$ cat config.mk
export PLATFORM = ihp-sg13g2
export DESIGN_NAME = pipeline_hazard_sequencer_flat
export DESIGN_NICKNAME = d
export VERILOG_FILES = /design/src/rtl/pipeline_hazard_sequencer_if.sv /design/src/rtl/pipeline_hazard_sequencer.sv /design/src/flat_wrapper.sv
export SDC_FILE = /design/constraint.sdc
export NUM_CORES = 1
export LEC_CHECK = 0
export BUFFER_PORTS_ARGS = -buffer_cell sg13g2_buf_2
export CELL_PAD_IN_SITES_DETAIL_PLACEMENT = 0
export CELL_PAD_IN_SITES_GLOBAL_PLACEMENT = 1
export CORE_ASPECT_RATIO = 1.1
export CORE_MARGIN = 20
export CORE_UTILIZATION = 35
export DETAILED_ROUTE_END_ITERATION = 16
export HOLD_SLACK_MARGIN = 0.06
export PLACE_DENSITY_LB_ADDON = 0.25
export SETUP_SLACK_MARGIN = 0.05
export SYNTH_ARGS = -nofsm -noshare
export SYNTH_HDL_FRONTEND = slang
export SYNTH_SLANG_ARGS = --single-unit
$ cat constraint.sdc
create_clock -name clk -period 2.35 [get_ports clk]
set_input_delay 0.47 -clock clk [delete_from_list [all_inputs] [get_ports clk]]
set_output_delay 0.47 -clock clk [all_outputs]
set_load 0.1 [all_outputs]
$ cat src/rtl/pipeline_hazard_sequencer_if.sv
// Hazard-sequencer bundle: hazard information from the ID/EX pipeline and the
// stall/bubble/flush controls returned to it.
interface pipeline_hazard_sequencer_if #(
    parameter int CNT_W = 16
);
    logic [4:0]       id_rs;
    logic [4:0]       id_rt;
    logic             idex_memread;
    logic [4:0]       idex_rt;
    logic             idex_muldiv;
    logic             branch_taken_ex;

    logic             pc_write;
    logic             ifid_write;
    logic             idex_write;
    logic             idex_bubble;
    logic             exmem_bubble;
    logic             ifid_flush;
    logic             idex_flush;
    logic             forward_enable;
    logic [CNT_W-1:0] stall_cycles;

    // Pipeline datapath side: supplies hazard info, consumes controls.
    modport master (
        output id_rs, id_rt, idex_memread, idex_rt, idex_muldiv, branch_taken_ex,
        input  pc_write, ifid_write, idex_write, idex_bubble, exmem_bubble,
               ifid_flush, idex_flush, forward_enable, stall_cycles
    );

    // Sequencer side.
    modport slave (
        input  id_rs, id_rt, idex_memread, idex_rt, idex_muldiv, branch_taken_ex,
        output pc_write, ifid_write, idex_write, idex_bubble, exmem_bubble,
               ifid_flush, idex_flush, forward_enable, stall_cycles
    );
endinterface

$ cat src/rtl/pipeline_hazard_sequencer.sv
// ID/EX hazard sequencer: load-use stalls, multi-cycle mul/div occupancy of EX,
// taken-branch flushes, forwarding gating and a saturating stall counter.
module pipeline_hazard_sequencer #(
    parameter int MD_LAT = 4,
    parameter int CNT_W  = 16
) (
    input  logic                           clk,
    input  logic                           rst_n,
    pipeline_hazard_sequencer_if.slave     hz
);
    typedef enum logic [1:0] {RUN, MD_WAIT, MD_REL} state_t;

    // The RUN cycle that starts a mul/div and the MD_REL cycle bracket the
    // MD_WAIT cycles, so MD_WAIT lasts MD_LAT-3 extra counts beyond the first.
    localparam bit         MD_STALLS = (MD_LAT > 1);
    localparam state_t     MD_ENTRY  = (MD_LAT > 2) ? MD_WAIT : MD_REL;
    localparam int         MD_INIT_I = (MD_LAT > 2) ? (MD_LAT - 3) : 0;
    localparam logic [3:0] MD_INIT   = MD_INIT_I[3:0];

    state_t           state_reg, state_next;
    logic [3:0]       md_cnt_reg, md_cnt_next;
    logic [CNT_W-1:0] stall_cycles_reg;
    logic             forward_enable_reg;

    logic pc_write, ifid_write, idex_write;
    logic idex_bubble, exmem_bubble, ifid_flush, idex_flush;
    logic load_use;

    assign load_use = hz.idex_memread && (hz.idex_rt != 5'd0) &&
                      ((hz.idex_rt == hz.id_rs) || (hz.idex_rt == hz.id_rt));

    always_comb begin
        pc_write     = 1'b1;
        ifid_write   = 1'b1;
        idex_write   = 1'b1;
        idex_bubble  = 1'b0;
        exmem_bubble = 1'b0;
        ifid_flush   = 1'b0;
        idex_flush   = 1'b0;
        state_next   = state_reg;
        md_cnt_next  = md_cnt_reg;

        // While reset is held the controls must read as defaults whatever the inputs.
        if (rst_n) begin
            case (state_reg)
                MD_WAIT: begin
                    pc_write     = 1'b0;
                    ifid_write   = 1'b0;
                    idex_write   = 1'b0;
                    exmem_bubble = 1'b1;
                    if (md_cnt_reg == 4'd0) begin
                        state_next = MD_REL;
                    end else begin
                        md_cnt_next = md_cnt_reg - 4'd1;
                    end
                end
                default: begin
                    if (state_reg == MD_REL) begin
                        state_next = RUN;
                    end
                    if (hz.branch_taken_ex) begin
                        ifid_flush = 1'b1;
                        idex_flush = 1'b1;
                    end else if ((state_reg == RUN) && hz.idex_muldiv && MD_STALLS) begin
                        pc_write     = 1'b0;
                        ifid_write   = 1'b0;
                        idex_write   = 1'b0;
                        exmem_bubble = 1'b1;
                        state_next   = MD_ENTRY;
                        md_cnt_next  = MD_INIT;
                    end else if (load_use) begin
                        pc_write    = 1'b0;
                        ifid_write  = 1'b0;
                        idex_bubble = 1'b1;
                    end
                end
            endcase
        end
    end

    always_ff @(posedge clk or negedge rst_n) begin
        if (!rst_n) begin
            state_reg          <= RUN;
            md_cnt_reg         <= 4'd0;
            stall_cycles_reg   <= '0;
            forward_enable_reg <= 1'b0;
        end else begin
            state_reg          <= state_next;
            md_cnt_reg         <= md_cnt_next;
            forward_enable_reg <= (state_next != MD_WAIT);
            if (!pc_write && (stall_cycles_reg != '1)) begin
                stall_cycles_reg <= stall_cycles_reg + 1'b1;
            end
        end
    end

    assign hz.pc_write       = pc_write;
    assign hz.ifid_write     = ifid_write;
    assign hz.idex_write     = idex_write;
    assign hz.idex_bubble    = idex_bubble;
    assign hz.exmem_bubble   = exmem_bubble;
    assign hz.ifid_flush     = ifid_flush;
    assign hz.idex_flush     = idex_flush;
    assign hz.forward_enable = forward_enable_reg;
    assign hz.stall_cycles   = stall_cycles_reg;
endmodule

$ cat src/flat_wrapper.sv
// flat-port wrapper written by rule: the top's interface ports become plain ports
module pipeline_hazard_sequencer_flat 
#(
    parameter int MD_LAT = 4,
    parameter int CNT_W  = 16
)
  (clk, rst_n, hz_id_rs, hz_id_rt, hz_idex_memread, hz_idex_rt, hz_idex_muldiv, hz_branch_taken_ex, hz_pc_write, hz_ifid_write, hz_idex_write, hz_idex_bubble, hz_exmem_bubble, hz_ifid_flush, hz_idex_flush, hz_forward_enable, hz_stall_cycles);
  pipeline_hazard_sequencer_if #(.CNT_W(CNT_W)) hz_i ();
  input  logic clk;
  input  logic rst_n;
  input wire logic [$bits(hz_i.id_rs)-1:0] hz_id_rs;
  input wire logic [$bits(hz_i.id_rt)-1:0] hz_id_rt;
  input wire logic [$bits(hz_i.idex_memread)-1:0] hz_idex_memread;
  input wire logic [$bits(hz_i.idex_rt)-1:0] hz_idex_rt;
  input wire logic [$bits(hz_i.idex_muldiv)-1:0] hz_idex_muldiv;
  input wire logic [$bits(hz_i.branch_taken_ex)-1:0] hz_branch_taken_ex;
  output wire logic [$bits(hz_i.pc_write)-1:0] hz_pc_write;
  output wire logic [$bits(hz_i.ifid_write)-1:0] hz_ifid_write;
  output wire logic [$bits(hz_i.idex_write)-1:0] hz_idex_write;
  output wire logic [$bits(hz_i.idex_bubble)-1:0] hz_idex_bubble;
  output wire logic [$bits(hz_i.exmem_bubble)-1:0] hz_exmem_bubble;
  output wire logic [$bits(hz_i.ifid_flush)-1:0] hz_ifid_flush;
  output wire logic [$bits(hz_i.idex_flush)-1:0] hz_idex_flush;
  output wire logic [$bits(hz_i.forward_enable)-1:0] hz_forward_enable;
  output wire logic [$bits(hz_i.stall_cycles)-1:0] hz_stall_cycles;
  assign hz_i.id_rs = hz_id_rs;
  assign hz_i.id_rt = hz_id_rt;
  assign hz_i.idex_memread = hz_idex_memread;
  assign hz_i.idex_rt = hz_idex_rt;
  assign hz_i.idex_muldiv = hz_idex_muldiv;
  assign hz_i.branch_taken_ex = hz_branch_taken_ex;
  assign hz_pc_write = hz_i.pc_write;
  assign hz_ifid_write = hz_i.ifid_write;
  assign hz_idex_write = hz_i.idex_write;
  assign hz_idex_bubble = hz_i.idex_bubble;
  assign hz_exmem_bubble = hz_i.exmem_bubble;
  assign hz_ifid_flush = hz_i.ifid_flush;
  assign hz_idex_flush = hz_i.idex_flush;
  assign hz_forward_enable = hz_i.forward_enable;
  assign hz_stall_cycles = hz_i.stall_cycles;
  pipeline_hazard_sequencer #(.MD_LAT(MD_LAT), .CNT_W(CNT_W)) u_core (.clk(clk), .rst_n(rst_n), .hz(hz_i));
endmodule
==> impl_metrics.env, run 1 <==
export IMPL_r2r_start="u_core.hz.stall_cycles[0]"
export IMPL_power_leakage_uw=0.218
export IMPL_clock_fmax_mhz=549
export IMPL_rsz0062_at_grt="false"
export IMPL_io_buffers=43
export IMPL_synth_xor_area_share_pct=14.2
export IMPL_fin_total_pwr_uw=1350
export IMPL_n_antenna_cell=0
export IMPL_via_per_inst=5.62
export IMPL_yosys_warnings=1
export IMPL_cellPowerDensity_mw_per_mm2=497
export IMPL_fin_cells=180
export IMPL_track_usage_pct=4.39
export IMPL_totalWireLength_mm=4.35
export IMPL_wl_per_cell_um=24.2
export IMPL_largest_reg_flops=16
export IMPL_n_tap_cell=0
export IMPL_postSynthCellCount=130
export IMPL_synthToLayoutAreaGrowth_pct=20.9
export IMPL_slowest_delay_ns=0.20
export IMPL_hold_viol_final=0
export IMPL_dieArea_mm2=0.0144
export IMPL_ys_ff_latch=23
export IMPL_multiInputGateArea_mm2=0.00102
export IMPL_clkPwrFrac_pct=12.1
export IMPL_worstRegToRegCells=7
export IMPL_swShare_pct=38.4
export IMPL_holdWs_ns=0.296
export IMPL_ff_latch_area_mm2=0.00113
export IMPL_tightest_slew_ns=0.239
export IMPL_cts_max_level=2
export IMPL_fin_area_mm2=0.00272
export IMPL_synth_mux_area_share_pct=2.42
export IMPL_period_needed_ns=1.82
export IMPL_ir_worst_vdd_mv=10.1
export IMPL_die_y_um=124
export IMPL_ff2ff_setup_slack_ns=0.85
export IMPL_cpMostUsedCell="buf_2"
export IMPL_ant_nets=0
export IMPL_drc=0
export IMPL_crit_required_ns=1.88
export IMPL_crit_type="in2out"
export IMPL_fin_nets=201
export IMPL_numCtsBuffers=5
export IMPL_synth_seq_area_share_pct=50.2
export IMPL_vias=1012
export IMPL_run_status="finished clean"
export IMPL_drtPass1Iterations=4
export IMPL_path_max_fanout=3
export IMPL_p_int_uw=832
export IMPL_clk_pin_slew_ns=0.04
export IMPL_pwr_share_seq_pct=50.3
export IMPL_grt_pass1_wl_mm=6.96
export IMPL_grt_overflow=0
export IMPL_antenna_found_initial=0
export IMPL_syn_cell_area_mm2=0.00225
export IMPL_relSlewSlack_pct=90.5
export IMPL_syn_nets=150
export IMPL_yosys_area_share_simple_pct=20.6
export IMPL_drive_gt1_share_pct=28.3
export IMPL_power_switching_uw=519
export IMPL_p_comb_share_pct=37.6
export IMPL_skew_ns=0.00315
export IMPL_dp_hpwl_mm=3.60
export IMPL_grt_max_degree=9
export IMPL_dpl_cell_area_mm2=0.00264
export IMPL_avgSynthCellArea_um2=17.3
export IMPL_slowest_stage="buf_2"
export IMPL_drv_cap=0
export IMPL_cts_tree="done"
export IMPL_cts_setup_buffers=0
export IMPL_rows=21
export IMPL_place_congestion=0.540
export IMPL_cts_resized=0
export IMPL_setup_viol=0
export IMPL_synth_distinct_cells=24
export IMPL_initial_core_util_pct=37.3
export IMPL_path_cells="buf_2 > xor2_1 > nor3_1 > a22oi_1 > o21ai_1 > inv_1 > buf_2"
export IMPL_placed_cells=174
export IMPL_ios=44
export IMPL_crit_path_end_kind="output port"
export IMPL_cp_arrival_ns=1.35
export IMPL_cts_sinks=23
export IMPL_cp_start_kind="input pin"
export IMPL_clkLatencyLatePin_ns=0.19
export IMPL_drv_fanout=0
export IMPL_cts_hold_buffers=0
export IMPL_fp_coreArea_mm2=0.00602
export IMPL_hold_depth=1
export IMPL_num_fill_cells=375
export IMPL_cts_root_buf="buf_4"
export IMPL_min_from="u_core.hz.stall_cycles[9]"
export IMPL_initialDrtViolationCount=34
export IMPL_synth_comb_area_leader="simple AND/OR/NAND/NOR gates"
export IMPL_grt_pass1_vias=1106
export IMPL_hold_path_class="reg2reg"
export IMPL_hold_end="u_core.hz.stall_cycles[9]"
export IMPL_die_x_um=116
export IMPL_synth_compound_area_share_pct=7.51
export IMPL_r2r_end="u_core.hz.stall_cycles[3]"
export IMPL_clockBufferDepth=2
export IMPL_period_share_pct=77.5
export IMPL_slew_violations=0
==> metrics by stage <==
stage               utilization [%]  setup slack [ns]  setup TNS [ns]
finish                         45.1             0.529               0
CTS                            45.1             0.497               0
global route                   45.1             0.392               0
global placement               43.8             0.495               0
detailed placement             43.8             0.469               0
floorplan                         -            -0.116          -0.116
==> layer usage <==
metal   global-route usage, %  routed length [um]  vias up  share of wire [%]
Metal1                      -                   -      566                  -
Metal2                   11.3                2450      446                 56
Metal3                   6.85                1900        0                 44
Metal4                      0                   0        0                  0
Metal5                      0                   0        -                  0
==> worst max path at each step <==
stage / startpoint / to / slack [ns] / depth (start not counted)
after floorplan: hz_idex_muldiv / hz_pc_write / -0.12 / 9
after global placement: hz_idex_rt[3] / u_core.hz.stall_cycles[9] / 0.49 / 9
after detailed placement: hz_idex_rt[3] / u_core.hz.stall_cycles[6] / 0.47 / 9
after CTS: hz_idex_rt[3] / hz_ifid_write / 0.50 / 7
after global routing: hz_idex_rt[3] / hz_ifid_write / 0.39 / 7
final: hz_idex_rt[3] / hz_ifid_write / 0.53 / 7
==> cells in the final DEF, fill, tap and decap left out, drive strengths merged <==
| master | n |
|---|---|
| and3 | 2 |
| inv | 11 |
| and4 | 4 |
| xnor2 | 11 |
| a22oi | 3 |
| nor2b | 1 |
| xor2 | 11 |
| nor3 | 4 |
| and2 | 6 |
| nand4 | 7 |
| nor4 | 2 |
| nand3 | 9 |
| o21ai | 13 |
| nand2b | 2 |
| dfrbpq | 23 |
| mux2 | 3 |
| a21oi | 2 |
| buf | 55 |
| nand2 | 6 |
| nor2 | 5 |
==> cell type report <==
class	instances	area share, %
Inverter	10	2.00
Sequential cell	23	41.5
Timing Repair Buffer	50	16.2
Multi-Input combinational cell	91	37.4
Clock inverter	1	0.200
Clock buffer	5	2.67
==> cell families (layout without fill, tap and decap cells) <==
kind of cell    after synthesis  in the layout
mux                           3              3
buf+inv                      16             66
simple gates                 48             48
flops                        23             23
compound gates               18             18
xor+xnor                     22             22
==> power groups by stage <==
stage / Sequential [uW] / Combinational, uW / Clock [uW]
2_1_floorplan: 851 / 236 / 0
3_3_place_gp: 685 / 510 / 0
3_5_place_dp: 685 / 516 / 0
4_1_cts: 681 / 515 / 170
5_1_grt: 689 / 541 / 183
6_report: 679 / 508 / 163
==> cell usage after synthesis <==
| cell type | number | area (um^2) |
|---|---|---|
| a22oi_1 | 3 | 32.5 |
| buf_2 | 1 | 9.07 |
| and4_1 | 4 | 58.1 |
| and2_1 | 5 | 45.4 |
| buf_4 | 2 | 29.0 |
| a21oi_1 | 2 | 18.1 |
| xnor2_1 | 11 | 160 |
| nand4_1 | 7 | 76.2 |
| and2_2 | 1 | 10.9 |
| nor3_1 | 4 | 36.3 |
| xor2_1 | 11 | 160 |
| nand2_1 | 6 | 43.5 |
| nand2b_1 | 2 | 18.1 |
| and3_2 | 1 | 12.7 |
| and3_1 | 1 | 12.7 |
| o21ai_1 | 13 | 118 |
| mux2_1 | 3 | 54.4 |
| nor2b_1 | 1 | 9.07 |
| nand3_1 | 9 | 81.6 |
| dfrbpq_1 | 23 | 1130 |
| inv_1 | 10 | 54.4 |
| nor4_1 | 2 | 21.8 |
| buf_1 | 3 | 21.8 |
| nor2_1 | 5 | 36.3 |
==> worst max-delay path, delay by kind of cell <==
family	cells	cell delay (ns)
buffers and inverters	3	0.35
AO/OA/AOI/OAI	2	0.30
AND/OR/NAND/NOR	1	0.12
XOR/XNOR	1	0.11
Note: power is estimated with default switching activity, not from simulation.
==> run 2: changes to the inputs <==
clock period = 1.5 ns   (was 2.35 ns; I/O delays follow)
==> run 2 against run 1 <==
Cell count up 7.2%. Routed wire length increased by 2.6%. Largest power group unchanged. Critical endpoint unchanged. Total power grew 67%.
==> impl_metrics.env, run 2 (synthesis gave the netlist of run 1 again) <==
export IMPL_crit_required_ns=1.20
export IMPL_tightest_slew_ns=0.221
export IMPL_worst_slack_ns=0.106
export IMPL_cp_arrival_ns=1.09
export IMPL_num_fill_cells=357
export IMPL_crit_path_end_kind="output port"
export IMPL_dieArea_mm2=0.0144
export IMPL_fin_area_mm2=0.00303
export IMPL_wl_metal3_mm=1.90
export IMPL_multiInputGateArea_mm2=0.00103
export IMPL_fin_nets=212
export IMPL_placed_cells=178
export IMPL_drc=0
export IMPL_place_congestion=0.534
export IMPL_io_buffers=43
export IMPL_layout_cells_most_common="buf_2"
export IMPL_cts_sinks=23
export IMPL_route_metal4_wl_um=141
export IMPL_drv_fanout=0
export IMPL_run_status="finished clean"
export IMPL_period_needed_ns=1.39
export IMPL_dpl_cell_area_mm2=0.00277
export IMPL_n_antenna_cell=0
export IMPL_synthToLayoutAreaGrowth_pct=34.7
export IMPL_crit_type="in2out"
export IMPL_clock_fmax_mhz=717
export IMPL_drive_gt1_share_pct=32.6
export IMPL_initialDrtViolationCount=23
export IMPL_antenna_found_initial=0
export IMPL_initial_core_util_pct=37.3
export IMPL_grt_pass1_wl_mm=7.05
export IMPL_cellPowerDensity_mw_per_mm2=747
export IMPL_holdWs_ns=0.293
export IMPL_worstRegToRegCells=6
export IMPL_rsz0062_at_grt="true"
export IMPL_hold_path_class="reg2reg"
export IMPL_wl_per_cell_um=23.1
export IMPL_skew_ns=0.00231
export IMPL_cts_hold_buffers=0
export IMPL_cts_max_level=2
export IMPL_dp_hpwl_mm=3.54
export IMPL_pre_cts_slack_ns=-0.0188
export IMPL_fp_coreArea_mm2=0.00602
export IMPL_via_per_inst=5.50
export IMPL_drtPass1Iterations=4
export IMPL_setup_viol=0
export IMPL_clkLatencyLatePin_ns=0.19
export IMPL_hold_end="u_core.hz.stall_cycles[9]"
export IMPL_grt_overflow=0
export IMPL_largest_reg_flops=16
export IMPL_ff_latch_area_mm2=0.00114
export IMPL_final_cell_mix="buf_2 (38), buf_1 (17), dfrbpq_1 (17)"
export IMPL_metal2_length_mm=2.42
export IMPL_period_share_pct=92.9
export IMPL_relSlewSlack_pct=91.2
export IMPL_drv_cap=0
export IMPL_r2r_end="u_core.hz.stall_cycles[14]"
export IMPL_vias=1062
export IMPL_fin_cells=193
export IMPL_slew_violations=0
export IMPL_die_y_um=124
export IMPL_clockBufferDepth=2
export IMPL_cts_root_buf="buf_4"
export IMPL_ff2ff_setup_slack_ns=0.15
export IMPL_r2r_start="u_core.hz.stall_cycles[1]"
export IMPL_totalWireLength_mm=4.46
export IMPL_routed_top_layer="Metal4"
export IMPL_cp_start_kind="input pin"
export IMPL_ir_worst_vdd_mv=11.4
export IMPL_cts_tree="done"
export IMPL_path_max_fanout=2
export IMPL_hold_depth=1
export IMPL_clk_pin_slew_ns=0.04
export IMPL_grt_max_degree=9
export IMPL_track_usage_pct=4.41
export IMPL_grt_pass1_vias=1102
export IMPL_die_x_um=116
export IMPL_rows=21
export IMPL_power_leakage_uw=0.206
export IMPL_ios=44
export IMPL_n_tap_cell=0
export IMPL_hold_viol_final=0
export IMPL_min_from="u_core.hz.stall_cycles[9]"
export IMPL_ant_nets=0
export IMPL_numCtsBuffers=5
[run 2: stage by stage]
stage	utilization [%]	TNS [ns]	power, uW
global placement	46.0	0	1950
floorplan	-	-0.165	1730
detailed placement	46.0	-0.0188	1960
finish	50.3	0	2260
CTS	48.6	0	2260
global route	50.3	0	2370
[run 2: repair_timing]
item,CTS,global route
endpoints found under the setup margin,2,16
gates resized for setup,3,9
pin swaps,4,10
setup buffers,5,3
[run 2: cell type report]
type / instances / area share [%]
Clock buffer: 7 / 2.88
Clock inverter: 1 / 0.180
Inverter: 10 / 2.22
Multi-Input combinational cell: 91 / 34.1
Sequential cell: 23 / 37.6
Timing Repair Buffer: 61 / 23.1
[run 2: layer usage]
metal	global-route usage, %	vias to the layer above
Metal1	-	592
Metal2	11.3	452
Metal3	6.87	18
Metal4	0	0
Metal5	0	-
[run 2: worst max-delay path, cell delays in order]
cell     delay, ns
buf_8         0.06
xor2_1        0.11
nor3_2        0.10
a22oi_1       0.10
o21ai_1       0.15
buf_4         0.15
inv_8         0.04
buf_16        0.08
[run 2: worst max-delay path by stage]
stage	start	endpoint	slack (ns)	cells past startpoint
floorplan	hz_idex_rt[4]	hz_idex_bubble	-0.11	4
global placement	hz_idex_rt[3]	u_core.hz.stall_cycles[14]	0.01	8
detailed placement	hz_idex_rt[4]	u_core.hz.stall_cycles[14]	-0.02	8
CTS	hz_idex_rt[3]	hz_ifid_write	0.06	8
global route	u_core.state_reg[1]	hz_ifid_write	0.006	7
finish	hz_id_rs[4]	hz_ifid_write	0.11	8
[run 2: where the power goes]
part	switching, uW	internal, uW	total (uW)
combinational	634	282	916
clock	128	140	268
sequential	73.2	1000	1080
total	835	1430	2260
==> run 3: changes to the inputs <==
--- a/config.mk
+++ b/config.mk
@@ -11,4 +11,5 @@
 export CORE_ASPECT_RATIO = 1.1
-export CORE_MARGIN = 20
+export CORE_MARGIN = 25
 export CORE_UTILIZATION = 35
+export CTS_BUF_LIST = sg13g2_buf_2
 export DETAILED_ROUTE_END_ITERATION = 16
==> constraint.sdc (replaced) <==
create_clock -name clk -period 1.5 [get_ports clk]
set_input_delay 0.225 -clock clk [delete_from_list [all_inputs] [get_ports clk]]
set_output_delay 0.225 -clock clk [all_outputs]
set_load 0.1 [all_outputs]
==> run 3 against run 2 <==
Total power shrank 2.5%. Final area shrank 4.1%. Sequential power is essentially flat. Flip-flop and latch count is the same. Non-clock buffer count grew 2. Routed wire length grew 3.7%. Cell count grew 1.0%. First-iteration DRC count grew 87%. Core utilization shrank 2.0 points. Global-route usage shrank 0.57 points. Clock power shrank 16%. Critical endpoint is now u_core.hz.stall_cycles[14]. Worst hold slack lost 0.018 ns.
==> impl_metrics.env, run 3 (synthesis gave the netlist of run 1 again) <==
export IMPL_via_per_inst=5.46
export IMPL_worstRegToRegCells=6
export IMPL_drive_gt1_share_pct=32.8
export IMPL_totalWireLength_mm=4.63
export IMPL_dieArea_mm2=0.0169
export IMPL_synthToLayoutAreaGrowth_pct=29.2
export IMPL_cpMostUsedCell="and4_1"
export IMPL_ant_nets=0
export IMPL_grt_pass1_wl_mm=7.02
export IMPL_pre_cts_slack_ns=0.0912
export IMPL_hold_depth=3
export IMPL_cts_max_level=2
export IMPL_cp_start_kind="flop"
export IMPL_period_needed_ns=1.38
export IMPL_cts_root_buf="buf_2"
export IMPL_drtPass1Iterations=4
export IMPL_skew_ns=0.0137
export IMPL_path_max_fanout=5
export IMPL_drv_fanout=0
export IMPL_rsz0062_at_grt="false"
export IMPL_layout_cells_most_common="buf_2"
export IMPL_io_buffers=43
export IMPL_initialDrtViolationCount=43
export IMPL_routed_top_layer="Metal4"
export IMPL_crit_required_ns=1.58
export IMPL_n_antenna_cell=0
export IMPL_clk_pin_slew_ns=0.07
export IMPL_path_cells="and4_1 > and4_1 > and2_2 > and3_2 > nand4_1 > mux2_1"
export IMPL_antenna_found_initial=0
export IMPL_p_comb_share_pct=41.4
export IMPL_wl_metal3_mm=1.99
export IMPL_hold_path_class="in2reg"
export IMPL_ir_worst_vdd_mv=4.19
export IMPL_grt_pass1_vias=1085
export IMPL_track_usage_pct=3.84
export IMPL_r2r_start="u_core.hz.stall_cycles[0]"
export IMPL_hold_viol_final=0
export IMPL_rows=21
export IMPL_tightest_slew_ns=0.229
export IMPL_r2r_end="u_core.hz.stall_cycles[14]"
export IMPL_ios=44
export IMPL_drv_cap=0
export IMPL_final_util_pct=48.2
export IMPL_period_share_pct=91.8
export IMPL_num_fill_cells=368
export IMPL_slowest_delay_ns=0.22
export IMPL_ff2ff_setup_slack_ns=0.12
export IMPL_numCtsBuffers=5
export IMPL_cts_sinks=23
export IMPL_fin_nets=214
export IMPL_drc=0
export IMPL_die_x_um=126
export IMPL_crit_type="reg2reg"
export IMPL_cellPowerDensity_mw_per_mm2=760
export IMPL_run_status="finished clean"
export IMPL_largest_reg_flops=16
export IMPL_cp_arrival_ns=1.46
export IMPL_fin_area_mm2=0.00290
export IMPL_setup_tns_final_ns=0
export IMPL_dpl_cell_area_mm2=0.00276
export IMPL_dp_hpwl_mm=3.77
export IMPL_clockBufferDepth=2
export IMPL_route_metal4_wl_um=20
export IMPL_clock_fmax_mhz=726
export IMPL_power_leakage_uw=0.208
export IMPL_n_tap_cell=0
export IMPL_power_switching_uw=834
export IMPL_cts_hold_buffers=0
export IMPL_wl_per_cell_um=23.7
export IMPL_fin_total_pwr_uw=2210
export IMPL_slew_violations=0
export IMPL_swShare_pct=37.8
export IMPL_setup_viol=0
export IMPL_worst_slack_ns=0.123
export IMPL_vias=1065
export IMPL_relSlewSlack_pct=90.9
export IMPL_min_from="rst_n"
export IMPL_hold_end="u_core.state_reg[1]"
export IMPL_p_int_uw=1370
export IMPL_initial_core_util_pct=37.3
export IMPL_cts_tree="done"
export IMPL_grt_max_degree=9
export IMPL_crit_path_end_kind="flop"
export IMPL_die_y_um=134
export IMPL_pwr_share_seq_pct=48.4
export IMPL_metal2_length_mm=2.61
export IMPL_slowest_stage="dfrbpq_2"
export IMPL_clkPwrFrac_pct=10.2
export IMPL_grt_overflow=0
export IMPL_place_congestion=0.524
export IMPL_fp_coreArea_mm2=0.00602
export IMPL_final_cell_mix="buf_2 (51), dfrbpq_1 (17), buf_1 (16)"
export IMPL_clkLatencyLatePin_ns=0.20
run 3: cell types whose count changed in the layout (fill, tap and decap cells not counted), moves of 2 or more:
| cell | before | now |
|---|---|---|
| buf_2 | 38 | 51 |
| buf_4 | 6 | 1 |
| buf_8 | 4 | 0 |
| nor3_1 | 2 | 4 |
| nor3_2 | 2 | 0 |
run 3: worst max path at each step:
stage                     slack, ns                    endpoint                      start
after floorplan                0.04              hz_idex_bubble              hz_idex_rt[4]
after global placement          0.1                 hz_pc_write              hz_idex_rt[4]
after detailed placement       0.09                 hz_pc_write              hz_idex_rt[4]
after CTS                      0.07                 hz_pc_write        u_core.state_reg[1]
after global routing           0.04                 hz_pc_write        u_core.state_reg[1]
final                          0.12  u_core.hz.stall_cycles[14]  u_core.hz.stall_cycles[0]
run 3: final cells by class:
cell class              count  area (um^2)  share of cell area, %
inverters                  10         59.9                   2.06
repair buffers             63          621                   21.4
multi-input cells          91         1020                   35.0
flip-flops and latches     23         1140                   39.2
clock buffers               7         63.5                   2.19
clock inverters             1         5.44                  0.188
run 3: what timing repair did:
item / 4_1_cts / 5_1_grt
pin swaps: 1 / 4
resized for setup: 0 / 5
setup endpoints to repair: 2 / 13
setup buffers: 2 / 7
run 3: worst max-delay path, delay by kind of cell, from the launching register on:
family / cells / cell delay, ns
flip-flops: 1 / 0.22
multiplexers: 1 / 0.17
AND/OR/NAND/NOR: 5 / 0.86
run 3: power groups by stage:
stage	combinational (uW)	clock (uW)	sequential, uW
2_1_floorplan	383	0	1340
3_3_place_gp	873	0	1080
3_5_place_dp	879	0	1080
4_1_cts	891	231	1070
5_1_grt	971	256	1080
6_report	913	226	1070
run 3: layer usage:
| metal | GRT usage [%] | vias up |
|---|---|---|
| Metal5 | 0 | - |
| Metal4 | 0 | 0 |
| Metal3 | 5.93 | 5 |
| Metal2 | 9.87 | 465 |
| Metal1 | - | 595 |
run 3: through the flow:
step	cells	hold WS (ns)
CTS	188	0.273
detailed placement	178	0.275
global route	195	0.277
global placement	178	0.275
finish	195	0.275
floorplan	130	0.275
